===== src/rtl/uart_pkg.sv =====
`timescale 1ns/1ps
`default_nettype none
// ============================================================================
// Module   : uart_pkg
// Purpose  : Shared UART receive types, default oversampling ratio and a
//            2-of-3 majority helper.
// Revision : 1.0 - initial release
// ============================================================================
package uart_pkg;

  localparam int UART_OVERSAMPLE_DEFAULT = 16;

  typedef enum logic [2:0] {
    RX_IDLE   = 3'd0,
    RX_START  = 3'd1,
    RX_DATA   = 3'd2,
    RX_PARITY = 3'd3,
    RX_STOP   = 3'd4,
    RX_BREAK  = 3'd5
  } rx_state_e;

  function automatic logic maj3(input logic a, input logic b, input logic c);
    return (a & b) | (a & c) | (b & c);
  endfunction

endpackage
`default_nettype wire


===== src/rtl/uart_rx_sync.sv =====
`timescale 1ns/1ps
`default_nettype none
// ============================================================================
// Module   : uart_rx_sync
// Purpose  : SYNC_STAGES-deep metastability synchroniser for the serial line,
//            resetting to the idle (high) level.
// Revision : 1.0 - initial release
// ============================================================================
module uart_rx_sync #(
  parameter int SYNC_STAGES = 2
) (
  input  logic clk,
  input  logic reset,
  input  logic d,
  output logic q
);

  logic [SYNC_STAGES-1:0] sync_q;
  logic [SYNC_STAGES-1:0] sync_d;

  always_comb begin
    sync_d = {sync_q[SYNC_STAGES-2:0], d};
  end

  always_ff @(posedge clk) begin
    if (reset) begin
      sync_q <= '1;
    end else begin
      sync_q <= sync_d;
    end
  end

  assign q = sync_q[SYNC_STAGES-1];

endmodule
`default_nettype wire


===== src/rtl/uart_rx_async.sv =====
`timescale 1ns/1ps
`default_nettype none
// ============================================================================
// Module   : uart_rx_async
// Purpose  : Oversampling UART receiver with a holding register and
//            ready/parity/framing/overflow flags. Define
//            UART_RX_GLITCH_FILTER_EN for 2-of-3 majority sampling.
// Revision : 1.0 - initial release
// ============================================================================
module uart_rx_async
  import uart_pkg::*;
#(
  parameter int OVERSAMPLE  = UART_OVERSAMPLE_DEFAULT,
  parameter int SYNC_STAGES = 2
) (
  input  logic       clk,
  input  logic       reset,
  input  logic       baud_pulse,
  input  logic       rx,
  input  logic       bit8,
  input  logic       parity_en,
  input  logic       odd_n_even,
  input  logic       read_rx_byte,
  output logic [7:0] rx_byte,
  output logic       rx_rdy,
  output logic       parity_err,
  output logic       framing_err,
  output logic       overflow
);

  localparam int               CNT_W    = $clog2(OVERSAMPLE);
  localparam logic [CNT_W-1:0] CNT_HALF = CNT_W'(OVERSAMPLE / 2 - 1);
  localparam logic [CNT_W-1:0] CNT_LAST = CNT_W'(OVERSAMPLE - 1);

  logic rx_s;
  logic samp;

  uart_rx_sync #(
    .SYNC_STAGES(SYNC_STAGES)
  ) u_sync (
    .clk  (clk),
    .reset(reset),
    .d    (rx),
    .q    (rx_s)
  );

`ifdef UART_RX_GLITCH_FILTER_EN
  // Vote window ends on the decision tick so frame timing matches the plain build.
  logic [1:0] hist_q;
  logic [1:0] hist_d;

  always_comb begin
    hist_d = hist_q;
    if (baud_pulse) begin
      hist_d = {hist_q[0], rx_s};
    end
  end

  always_ff @(posedge clk) begin
    if (reset) begin
      hist_q <= 2'b11;
    end else begin
      hist_q <= hist_d;
    end
  end

  assign samp = maj3(hist_q[1], hist_q[0], rx_s);
`else
  assign samp = rx_s;
`endif

  rx_state_e        state_q,       state_d;
  logic [CNT_W-1:0] samp_cnt_q,    samp_cnt_d;
  logic [2:0]       bit_cnt_q,     bit_cnt_d;
  logic [7:0]       shift_q,       shift_d;
  logic             par_q,         par_d;
  logic             par_bad_q,     par_bad_d;
  logic             bit8_q,        bit8_d;
  logic             par_en_q,      par_en_d;
  logic             odd_q,         odd_d;
  logic [7:0]       rx_byte_q,     rx_byte_d;
  logic             rx_rdy_q,      rx_rdy_d;
  logic             parity_err_q,  parity_err_d;
  logic             framing_err_q, framing_err_d;
  logic             overflow_q,    overflow_d;
  logic             commit;
  logic             centre;

  assign centre = baud_pulse && (samp_cnt_q == CNT_LAST);

  always_comb begin
    state_d       = state_q;
    samp_cnt_d    = samp_cnt_q;
    bit_cnt_d     = bit_cnt_q;
    shift_d       = shift_q;
    par_d         = par_q;
    par_bad_d     = par_bad_q;
    bit8_d        = bit8_q;
    par_en_d      = par_en_q;
    odd_d         = odd_q;
    rx_byte_d     = rx_byte_q;
    rx_rdy_d      = rx_rdy_q;
    parity_err_d  = parity_err_q;
    framing_err_d = framing_err_q;
    overflow_d    = overflow_q;
    commit        = 1'b0;

    case (state_q)
      RX_IDLE: begin
        if (baud_pulse && !rx_s) begin
          state_d    = RX_START;
          samp_cnt_d = '0;
        end
      end
      RX_START: begin
        if (baud_pulse) begin
          if (samp_cnt_q == CNT_HALF) begin
            samp_cnt_d = '0;
            if (samp) begin
              state_d = RX_IDLE;
            end else begin
              state_d   = RX_DATA;
              bit_cnt_d = '0;
              shift_d   = '0;
              par_d     = 1'b0;
              par_bad_d = 1'b0;
              bit8_d    = bit8;
              par_en_d  = parity_en;
              odd_d     = odd_n_even;
            end
          end else begin
            samp_cnt_d = samp_cnt_q + CNT_W'(1);
          end
        end
      end
      RX_DATA: begin
        if (centre) begin
          samp_cnt_d         = '0;
          shift_d[bit_cnt_q] = samp;
          par_d              = par_q ^ samp;
          if (bit_cnt_q == (bit8_q ? 3'd7 : 3'd6)) begin
            state_d = par_en_q ? RX_PARITY : RX_STOP;
          end else begin
            bit_cnt_d = bit_cnt_q + 3'd1;
          end
        end else if (baud_pulse) begin
          samp_cnt_d = samp_cnt_q + CNT_W'(1);
        end
      end
      RX_PARITY: begin
        if (centre) begin
          samp_cnt_d = '0;
          par_bad_d  = samp ^ par_q ^ odd_q;
          state_d    = RX_STOP;
        end else if (baud_pulse) begin
          samp_cnt_d = samp_cnt_q + CNT_W'(1);
        end
      end
      RX_STOP: begin
        if (centre) begin
          samp_cnt_d = '0;
          commit     = 1'b1;
          state_d    = samp ? RX_IDLE : RX_BREAK;
        end else if (baud_pulse) begin
          samp_cnt_d = samp_cnt_q + CNT_W'(1);
        end
      end
      RX_BREAK: begin
        // Hold off start detection until the line returns to idle.
        if (baud_pulse && rx_s) begin
          state_d = RX_IDLE;
        end
      end
      default: begin
        state_d = RX_IDLE;
      end
    endcase

    if (commit) begin
      if (!rx_rdy_q || read_rx_byte) begin
        rx_byte_d     = shift_q;
        parity_err_d  = par_bad_q & par_en_q;
        framing_err_d = ~samp;
        rx_rdy_d      = 1'b1;
        overflow_d    = 1'b0;
      end else begin
        overflow_d = 1'b1;
      end
    end else if (read_rx_byte && rx_rdy_q) begin
      rx_rdy_d      = 1'b0;
      parity_err_d  = 1'b0;
      framing_err_d = 1'b0;
      overflow_d    = 1'b0;
    end
  end

  always_ff @(posedge clk) begin
    if (reset) begin
      state_q       <= RX_IDLE;
      samp_cnt_q    <= '0;
      bit_cnt_q     <= '0;
      shift_q       <= '0;
      par_q         <= 1'b0;
      par_bad_q     <= 1'b0;
      bit8_q        <= 1'b0;
      par_en_q      <= 1'b0;
      odd_q         <= 1'b0;
      rx_byte_q     <= '0;
      rx_rdy_q      <= 1'b0;
      parity_err_q  <= 1'b0;
      framing_err_q <= 1'b0;
      overflow_q    <= 1'b0;
    end else begin
      state_q       <= state_d;
      samp_cnt_q    <= samp_cnt_d;
      bit_cnt_q     <= bit_cnt_d;
      shift_q       <= shift_d;
      par_q         <= par_d;
      par_bad_q     <= par_bad_d;
      bit8_q        <= bit8_d;
      par_en_q      <= par_en_d;
      odd_q         <= odd_d;
      rx_byte_q     <= rx_byte_d;
      rx_rdy_q      <= rx_rdy_d;
      parity_err_q  <= parity_err_d;
      framing_err_q <= framing_err_d;
      overflow_q    <= overflow_d;
    end
  end

  assign rx_byte     = rx_byte_q;
  assign rx_rdy      = rx_rdy_q;
  assign parity_err  = parity_err_q;
  assign framing_err = framing_err_q;
  assign overflow    = overflow_q;

endmodule
`default_nettype wire

===== config.mk =====
export PLATFORM = asap7
export DESIGN_NAME = uart_rx_async
export DESIGN_NICKNAME = d
export VERILOG_FILES = /design/src/rtl/uart_pkg.sv /design/src/rtl/uart_rx_sync.sv /design/src/rtl/uart_rx_async.sv
export SDC_FILE = /design/constraint.sdc
export NUM_CORES = 1
export LEC_CHECK = 0
export BUFFER_PORTS_ARGS = -buffer_cell BUFx4_ASAP7_75t_R
export CAP_MARGIN = 20
export CORE_MARGIN = 1
export CORE_UTILIZATION = 40
export CORNER = BC
export CTS_CLUSTER_SIZE = 30
export DETAILED_ROUTE_END_ITERATION = 10
export PLACE_DENSITY_LB_ADDON = 0.08
export SLEW_MARGIN = 10
export SYNTH_ARGS = -nofsm -noshare
export SYNTH_HDL_FRONTEND = slang
export SYNTH_SLANG_ARGS = --single-unit

===== constraint.sdc =====
# times in ps, capacitances in fF
create_clock -name clk -period 370 [get_ports clk]
set_clock_uncertainty 20 [all_clocks]
set_input_delay 37 -clock clk [delete_from_list [all_inputs] [get_ports clk]]
set_output_delay 37 -clock clk [all_outputs]
set_load 10 [all_outputs]

==> flow_summary.ini, run 1 <==
[timing]
grt_setup_unrepaired = no
timing.final.max_slew_violations = 0
max_slew.worst_pin.slew_ps = 133
finalSetupViolations = 0
hold_viol = 0
maxClockFrequency_mhz = 3860
slew_headroom = 0.584
post_route_setup_tns_ps = 0
fin_crit_ps = 259
final_min_period_over_clock_period = 0.701

[critical_path]
critPathCaptureType = flop
path_class = reg2reg
rr_endpoint = bit_cnt_q[2]
critical_path_peak_fanout = 17
worst_ep_required_time_ps = 376
worstSetupStartpointType = flop
reg2regPathDepth = 4
arrival_ps = 266
r2r_setup_slack_ps = 111
reg2reg_from = state_q[0]

[detailed_routing]
drt_iter0_drc = 18
average_vias_per_placed_instance = 6.62
routed-via-count = 2111
detail_route.first_pass.iterations = 3
routed_wl_um = 537
detail_route.wl_per_cell_um = 1.68
drt_drc_violations_left = 0
ant_nets = 0

[synth]
synth_area_per_cell_sq_um = 0.124
syn-instance-count = 244
synth_ff_type = DFFHQNx1
post_synth_arst_share = 0
synth_warnings = 1
syn-cell-area_sq_um = 30.3
netlist-cell-type-count = 36
post_synthesis_register_bit_count = 37
yosysSeqAreaShare = 0.357
synth_fp_nets = 252

[finish]
syn2layout_area_growth_pct = 12.1
drive_above_1_share = 0.346
layout.nets = 264
finish.instance_area_sq_um = 33.9
antenna_cells = 0

[pwr]
p_int_uw = 251
clock_power_share = 0.456
power.share.switching = 0.214
netsw_uw = 68.3
proportion_of_power_drawn_by_combinational_gates = 0.064
power-per-cell-area_nw_per_um2 = 9420
power_share_of_the_sequential_group = 0.480
power.static_leakage_uw = 0.0224
ir_worst_vdd_mv = 2.57

[placed_design]
dpl-instance-area_sq_um = 32.2
detailedPlacementHpwl_um = 369
buffer_ports.inserted = 19
place.gp.congestion = 0.543

[global_routing]
maximum_number_of_pins_on_one_net_before_global_route_repair = 30
grt_first_pass_wirelength_um = 885
grt_remaining_overflow = 0
track_usage = 0.0601
via_count_of_the_first_global_routing_pass = 1976

[worst_hold_path]
worstHoldPathType = in2reg
worstHoldPathCells = 3
end_point_of_the_worst_hold_path = u_sync.sync_q[0]
hold_path_startpoint = rx

[floorplan]
ioPinCount = 20
floorplan.initialDensity = 0.418
dieHeight_um = 10.7
num_rows = 31
die_width_um = 10.7
design.core.area_sq_um = 72.3
die_area_sq_um = 114

[clocking]
worstSkewPairLatency_ps = 39
clock_sinks = 37
cts_root_buffer = BUFx2
tritoncts.num_buffers = 5
cts_tree = done
cts.repair.resized = 0
cts.path.max_buffers = 2
cts.clk_slew.worst_paths_ps = 28
ctsHtreeMaxLevel = 2

[job]
max_cap_violations = 0

[status]
status = finished clean
-- critical path, cell delays in order, from the launching register on --
cell	delay, ps
DFFHQNx1	71
AND3x1	61
AOI21x1	44
OR4x1	34
AOI221x1	13
-- cells in the mapped netlist, types with 3 or more instances --
| master | instances | area (sq um) |
|---|---|---|
| OA21x2 | 16 | 1.63 |
| AO21x1 | 7 | 0.612 |
| OR2x2 | 4 | 0.350 |
| AND2x2 | 6 | 0.525 |
| OR4x1 | 6 | 0.612 |
| OR3x1 | 14 | 1.22 |
| NAND2x1 | 21 | 1.84 |
| NOR2x1 | 15 | 1.31 |
| OR5x1 | 3 | 0.350 |
| INVx1 | 27 | 1.18 |
| OA211x2 | 17 | 1.98 |
| DFFHQNx1 | 37 | 10.8 |
| AO32x1 | 9 | 1.05 |
| BUFx2 | 15 | 1.09 |
| AOI21x1 | 5 | 0.583 |
| AND3x1 | 10 | 0.875 |
| BUFx6f | 4 | 0.583 |
| AND4x1 | 5 | 0.510 |
-- worst max-delay path by stage --
stage	end	start	slack, ps
after floorplan	framing_err	samp_cnt_q[1]	147
after global placement	par_q	state_q[1]	108
after detailed placement	par_q	state_q[0]	108
after CTS	bit_cnt_q[2]	state_q[0]	112
after global routing	bit_cnt_q[2]	state_q[1]	100
final	bit_cnt_q[2]	state_q[0]	111
-- final cells by class --
cell class,count,area [sq um]
Sequential cell,37,10.8
Multi-Input combinational cell,158,16.3
Tap cell,62,1.81
Timing Repair Buffer,26,2.46
Fill cell,410,38.4
Inverter,28,1.24
Clock buffer,8,1.27
-- repair_timing --
item | 4_1_cts | 5_1_grt
setup buffers | 0 | 0
hold endpoints to repair | 5 | 3
hold buffers | 3 | 3
-- power groups by stage --
stage / logic [uW] / registers, uW / clock network, uW
final: 20.4 / 153 / 146
after global routing: 21.5 / 154 / 151
after CTS: 19.8 / 153 / 147
after detailed placement: 19.1 / 160 / 0
after global placement: 19.2 / 160 / 0
after floorplan: 18.4 / 158 / 0
-- cell families after synthesis --
logic type,synth area share
AO/OA/AOI/OAI,0.238
buffers and inverters,0.103
AND/OR/NAND/NOR,0.286
flip-flops,0.357
XOR/XNOR,0.0159
-- metrics by stage --
step,utilization,hold WS (ps),setup slack [ps],std cells,power [uW]
after CTS,0.466,0.259,112,316,320
after floorplan,-,10.4,147,244,176
after global placement,0.445,10.7,108,305,179
after global routing,0.469,4.07,99.5,319,326
final,0.469,5.81,111,319,320
after detailed placement,0.445,10.9,108,305,179
-- flip-flops by register name, summed over array words and instances (netlist names) --
signal / flops
rx_byte: 8
shift_q: 8
samp_cnt_q: 4
bit_cnt_q: 3
state_q: 3
u_sync.sync_q: 2
bit8_q: 1
framing_err: 1
odd_q: 1
overflow: 1
par_bad_q: 1
par_en_q: 1
par_q: 1
parity_err: 1
rx_rdy: 1
-- layout by cell type (no fill, tap or decap), drive strengths merged --
cell,netlist,final
AND2,6,6
AND3,10,10
AND4,6,6
AND5,1,1
AO21,7,7
AO221,1,1
AO32,11,11
AO33,1,1
AOI21,5,5
AOI211,2,2
AOI221,1,1
BUF,21,34
DFFHQN,37,37
INV,28,28
NAND2,21,21
NAND3,1,1
NOR2,16,16
NOR3,1,1
OA21,16,16
OA211,17,17
OAI21,2,2
OR2,4,4
OR3,17,17
OR4,6,6
OR5,3,3
XNOR2,2,2
XOR2,1,1
-- routing by layer --
layer / vias to the layer above / share of wire / track usage / routed length [um]
M1: 882 / - / - / -
M2: 1143 / 0.43 / 0.134 / 229
M3: 69 / 0.48 / 0.118 / 259
M4: 17 / 0.058 / 0.0191 / 31
M5: 0 / 0.032 / 0.0210 / 17
M6: 0 / 0 / 0 / 0
M7: - / 0 / 0 / 0
(Power assumes the default switching activity.)
==> inputs of run 2 (changes only) <==
==> constraint.sdc (replaced) <==
# times in ps, capacitances in fF
create_clock -name clk -period 265 [get_ports clk]
set_clock_uncertainty 20 [all_clocks]
set_input_delay 26.5 -clock clk [delete_from_list [all_inputs] [get_ports clk]]
set_output_delay 26.5 -clock clk [all_outputs]
set_load 10 [all_outputs]
==> run 2 against run 1 <==
Net effect: design area grew 2.5%; setup slack worse by 84 ps; flip-flop and latch count did not move; global-route usage up 0.36 points; critical path depth up 1.
==> flow_summary.ini, run 2 (same netlist as run 1, synthesis figures left out) <==
[critical_path]
path_class = reg2reg
worst_ep_required_time_ps = 285
critical-path-slowest-cell = DFFHQNx1
critPathCaptureType = flop
reg2regPathDepth = 5
critical_path_peak_fanout = 16
cp_num_buf_inv = 0
family_with_the_most_delay_on_the_worst_path = simple AND/OR/NAND/NOR gates
logic_depth_of_the_worst_setup_path_including_buffers = 5
worstSetupStartpointType = flop
crit_path_cell_trace = OR3x2 > OR5x1 > NOR2x2 > NAND2x1 > OA211x2
arrival_ps = 259
critPathMaxStageDelay_ps = 54

[floorplan]
die_width_um = 10.7
design.core.area_sq_um = 72.3
dieHeight_um = 10.7
ioPinCount = 20
die_area_sq_um = 114
num_rows = 31
floorplan.initialDensity = 0.418

[status]
status = finished clean

[clocking]
cts_root_buffer = BUFx2
cts_tree = done
tritoncts.num_buffers = 5
cts.repair.resized = 0
cts.clk_slew.worst_paths_ps = 28
ctsHtreeMaxLevel = 2
cts.path.max_buffers = 2
clock_sinks = 37
worstSkewPairLatency_ps = 40

[worst_hold_path]
worstHoldPathType = in2reg
worstHoldPathCells = 3

[timing]
timing.final.max_slew_violations = 0
slew_headroom = 0.705
fin_crit_ps = 239
hold_viol = 0
grt_setup_unrepaired = no
maxClockFrequency_mhz = 4190
max_slew.worst_pin.slew_ps = 94.5
post_route_setup_tns_ps = 0
finalSetupViolations = 0
final_min_period_over_clock_period = 0.901

[pwr]
ir_worst_vdd_mv = 3.13
finalPower_uw = 414
power.static_leakage_uw = 0.0234
power-per-cell-area_nw_per_um2 = 11900

[detailed_routing]
detail_route.first_pass.iterations = 3
drt_iter0_drc = 25
routed-via-count = 2189
ant_nets = 0
average_vias_per_placed_instance = 6.57
routed_wl_um = 553
detail_route.wl_per_cell_um = 1.66
drt_drc_violations_left = 0

[finish]
drive_above_1_share = 0.380
layout.nets = 278
final-instance-count-excl-fill = 333
finish.instance_area_sq_um = 34.8
antenna_cells = 0
layout_common_cells = DFFHQNx1 (37), INVx1 (27), NAND2x1 (21)
commonest_non_fill_non_tap_cell_in_the_layout = DFFHQNx1
syn2layout_area_growth_pct = 14.9
postLayoutCoreUtil = 0.481

[placed_design]
detailedPlacementHpwl_um = 388
dpl.cell_count = 313
buffer_ports.inserted = 19
dpl-instance-area_sq_um = 32.9
place.gp.congestion = 0.570

[global_routing]
track_usage = 0.0637
grt_first_pass_wirelength_um = 940
via_count_of_the_first_global_routing_pass = 2061
grt_remaining_overflow = 0
maximum_number_of_pins_on_one_net_before_global_route_repair = 20

[job]
max_cap_violations = 0
-- run 2: area by class of cell --
type	instances	area, sq um
fillers	394	37.5
clock inverters	1	0.0729
repair buffers	40	3.60
clock buffers	7	0.919
multi-input cells	158	16.3
inverters	28	1.24
well taps	62	1.81
flip-flops and latches	37	10.8
-- run 2: worst register-to-register path: stages, from the launching register on --
cell	delay [ps]
DFFHQNx1	54
OR3x2	38
OR5x1	54
NOR2x2	34
NAND2x1	12
OA211x2	27
-- run 2: per-stage QoR --
step	worst slack, ps	hold WS [ps]
floorplan	41.7	10.4
global placement	26.1	10.6
detailed placement	24.3	10.8
CTS	28.2	0.240
global route	20.6	0.0181
finish	26.3	1.40
-- run 2: final timing paths --
path,startpoint,slack (ps),endpoint
hold reg to reg,u_sync.sync_q[0],12,u_sync.sync_q[1]
setup reg to reg,samp_cnt_q[1],26,rx_byte[0]
setup / recovery,samp_cnt_q[1],26,rx_byte[0]
hold / removal,parity_en,1,par_en_q
-- run 2: timing repair --
action / in CTS / in global routing
endpoints found under the hold margin: 10 / 1
setup endpoints to repair: 0 / 0
setup buffers: 0 / 0
hold buffers: 11 / 1
-- run 2: power by group --
part	switching [uW]	internal [uW]
logic	17.9	16.5
registers	1.71	211
clock network	79.8	87.0
-- run 2: layer usage --
| layer | vias to the layer above | wire length, um | track usage |
|---|---|---|---|
| M6 | 0 | 0 | 0 |
| M3 | 86 | 270 | 0.128 |
| M2 | 1176 | 232 | 0.144 |
| M7 | - | 0 | 0 |
| M5 | 0 | 14 | 0.0188 |
| M4 | 17 | 35 | 0.0188 |
| M1 | 910 | - | - |
==> inputs of run 3 (changes only) <==
--- a/config.mk
+++ b/config.mk
@@ -7,7 +7,7 @@
 export LEC_CHECK = 0
 export BUFFER_PORTS_ARGS = -buffer_cell BUFx4_ASAP7_75t_R
 export CAP_MARGIN = 20
-export CORE_MARGIN = 1
+export CORE_MARGIN = 2
 export CORE_UTILIZATION = 40
 export CORNER = BC
 export CTS_CLUSTER_SIZE = 30
==> run 3 against run 2 <==
Net effect: worst hold slack gained 1.4 ps; count of clock-buffer cells in the layout is 1 lower; clock power is 29% lower.
==> flow_summary.ini, run 3 (same netlist as run 1, synthesis figures left out) <==
[job]
max_cap_violations = 0

[critical_path]
reg2reg_from = state_q[0]
arrival_ps = 243
reg2regPathDepth = 5
path_class = reg2reg
critical_path_peak_fanout = 12
rr_endpoint = bit_cnt_q[2]
worst_ep_required_time_ps = 270
timing.critical_path.from = state_q[0]
r2r_setup_slack_ps = 26
critPathCaptureType = flop
worstSetupStartpointType = flop

[pwr]
finalPower_uw = 365
ir_worst_vdd_mv = 2.33
power-per-cell-area_nw_per_um2 = 10600
power.static_leakage_uw = 0.0230

[worst_hold_path]
worstHoldPathType = in2reg
worstHoldPathCells = 3
hold_path_startpoint = odd_n_even
end_point_of_the_worst_hold_path = odd_q

[placed_design]
detailedPlacementHpwl_um = 415
buffer_ports.inserted = 19
place.gp.congestion = 0.543

[finish]
antenna_cells = 0
drive_above_1_share = 0.371
commonest_non_fill_non_tap_cell_in_the_layout = DFFHQNx1
syn2layout_area_growth_pct = 13.3
layout_common_cells = DFFHQNx1 (37), INVx1 (27), NAND2x1 (21)
filler_cell_count = 413
layout.nets = 276

[detailed_routing]
routed_wl_um = 568
drt_drc_violations_left = 0
detail_route.first_pass.iterations = 3
drt_iter0_drc = 46
ant_nets = 0
average_vias_per_placed_instance = 6.73
routed-via-count = 2215
detail_route.wl_per_cell_um = 1.73

[clocking]
worstSkewPairLatency_ps = 39
cts_tree = done
cts.clk_slew.worst_paths_ps = 26
cts.path.max_buffers = 2
tritoncts.num_buffers = 5
postCtsSetupRepairBufs = 0
cts_root_buffer = BUFx2
holdBufCountCts = 6
cts.repair.resized = 0
ctsHtreeMaxLevel = 2
clock_sinks = 37

[floorplan]
die_area_sq_um = 161
num_rows = 31
dieHeight_um = 12.7
design.core.area_sq_um = 72.3
die_width_um = 12.7
floorplan.initialDensity = 0.418
ioPinCount = 20

[timing]
grt_setup_unrepaired = no
post_route_setup_tns_ps = 0
slew_headroom = 0.730
final_min_period_over_clock_period = 0.900
finalSetupViolations = 0
timing.final.max_slew_violations = 0
hold_viol = 0
fin_crit_ps = 239
max_slew.worst_pin.slew_ps = 86.3
maxClockFrequency_mhz = 4190

[status]
status = finished clean

[global_routing]
grt_remaining_overflow = 0
via_count_of_the_first_global_routing_pass = 1993
track_usage = 0.0429
maximum_number_of_pins_on_one_net_before_global_route_repair = 21
grt_first_pass_wirelength_um = 934
run 3: changes by cell type in the layout (fill, tap and decap cells not counted), sizes merged:
cell  delta
BUF      -3
INV      -1
run 3: per-layer routing:
metal / part of all wire / wire, um / track usage / vias to the layer above
M1: - / - / - / 904
M2: 0.41 / 235 / 0.0964 / 1211
M3: 0.49 / 280 / 0.0858 / 85
M4: 0.067 / 38 / 0.0141 / 15
M5: 0.025 / 14 / 0.0114 / 0
M6: 0 / 0 / 0 / 0
M7: 0 / 0 / 0 / -
run 3: critical path, stage by stage, from the launching register on:
cell	delay (ps)
DFFHQNx1	61
INVx1	31
AND5x1	40
AOI21x1	27
OR4x1	33
AOI221x1	12
run 3: layout make-up:
class	instances	area (sq um)	area share
tap	62	1.81	0.0528
clock buffer	6	0.598	0.0174
timing repair buffer	38	3.48	0.102
sequential	37	10.8	0.315
multi-input combinational	158	16.3	0.477
inverter	28	1.24	0.0362
run 3: report_power, final:
group          switching, uW  leakage, uW  internal [uW]
clock network           67.9     0.000446           51.0
logic                   17.4       0.0165           15.9
registers               1.69      0.00605            211
run 3: worst max-delay path by stage:
stage | end | depth (start not counted)
2_1_floorplan | framing_err | 6
3_3_place_gp | rx_byte[1] | 5
3_5_place_dp | rx_byte[6] | 5
4_1_cts | bit_cnt_q[2] | 5
5_1_grt | bit_cnt_q[2] | 5
6_report | bit_cnt_q[2] | 5
run 3: through the flow:
stage	hold WS [ps]	setup WS [ps]	util	area, sq um	std cells
floorplan	10.4	41.7	-	30.3	244
global placement	10.5	26.4	0.457	33.1	315
detailed placement	10.7	25.1	0.457	33.1	315
CTS	0.377	28.2	0.472	34.1	327
global route	0.214	18.6	0.474	34.3	329
finish	2.84	26.5	0.474	34.3	329
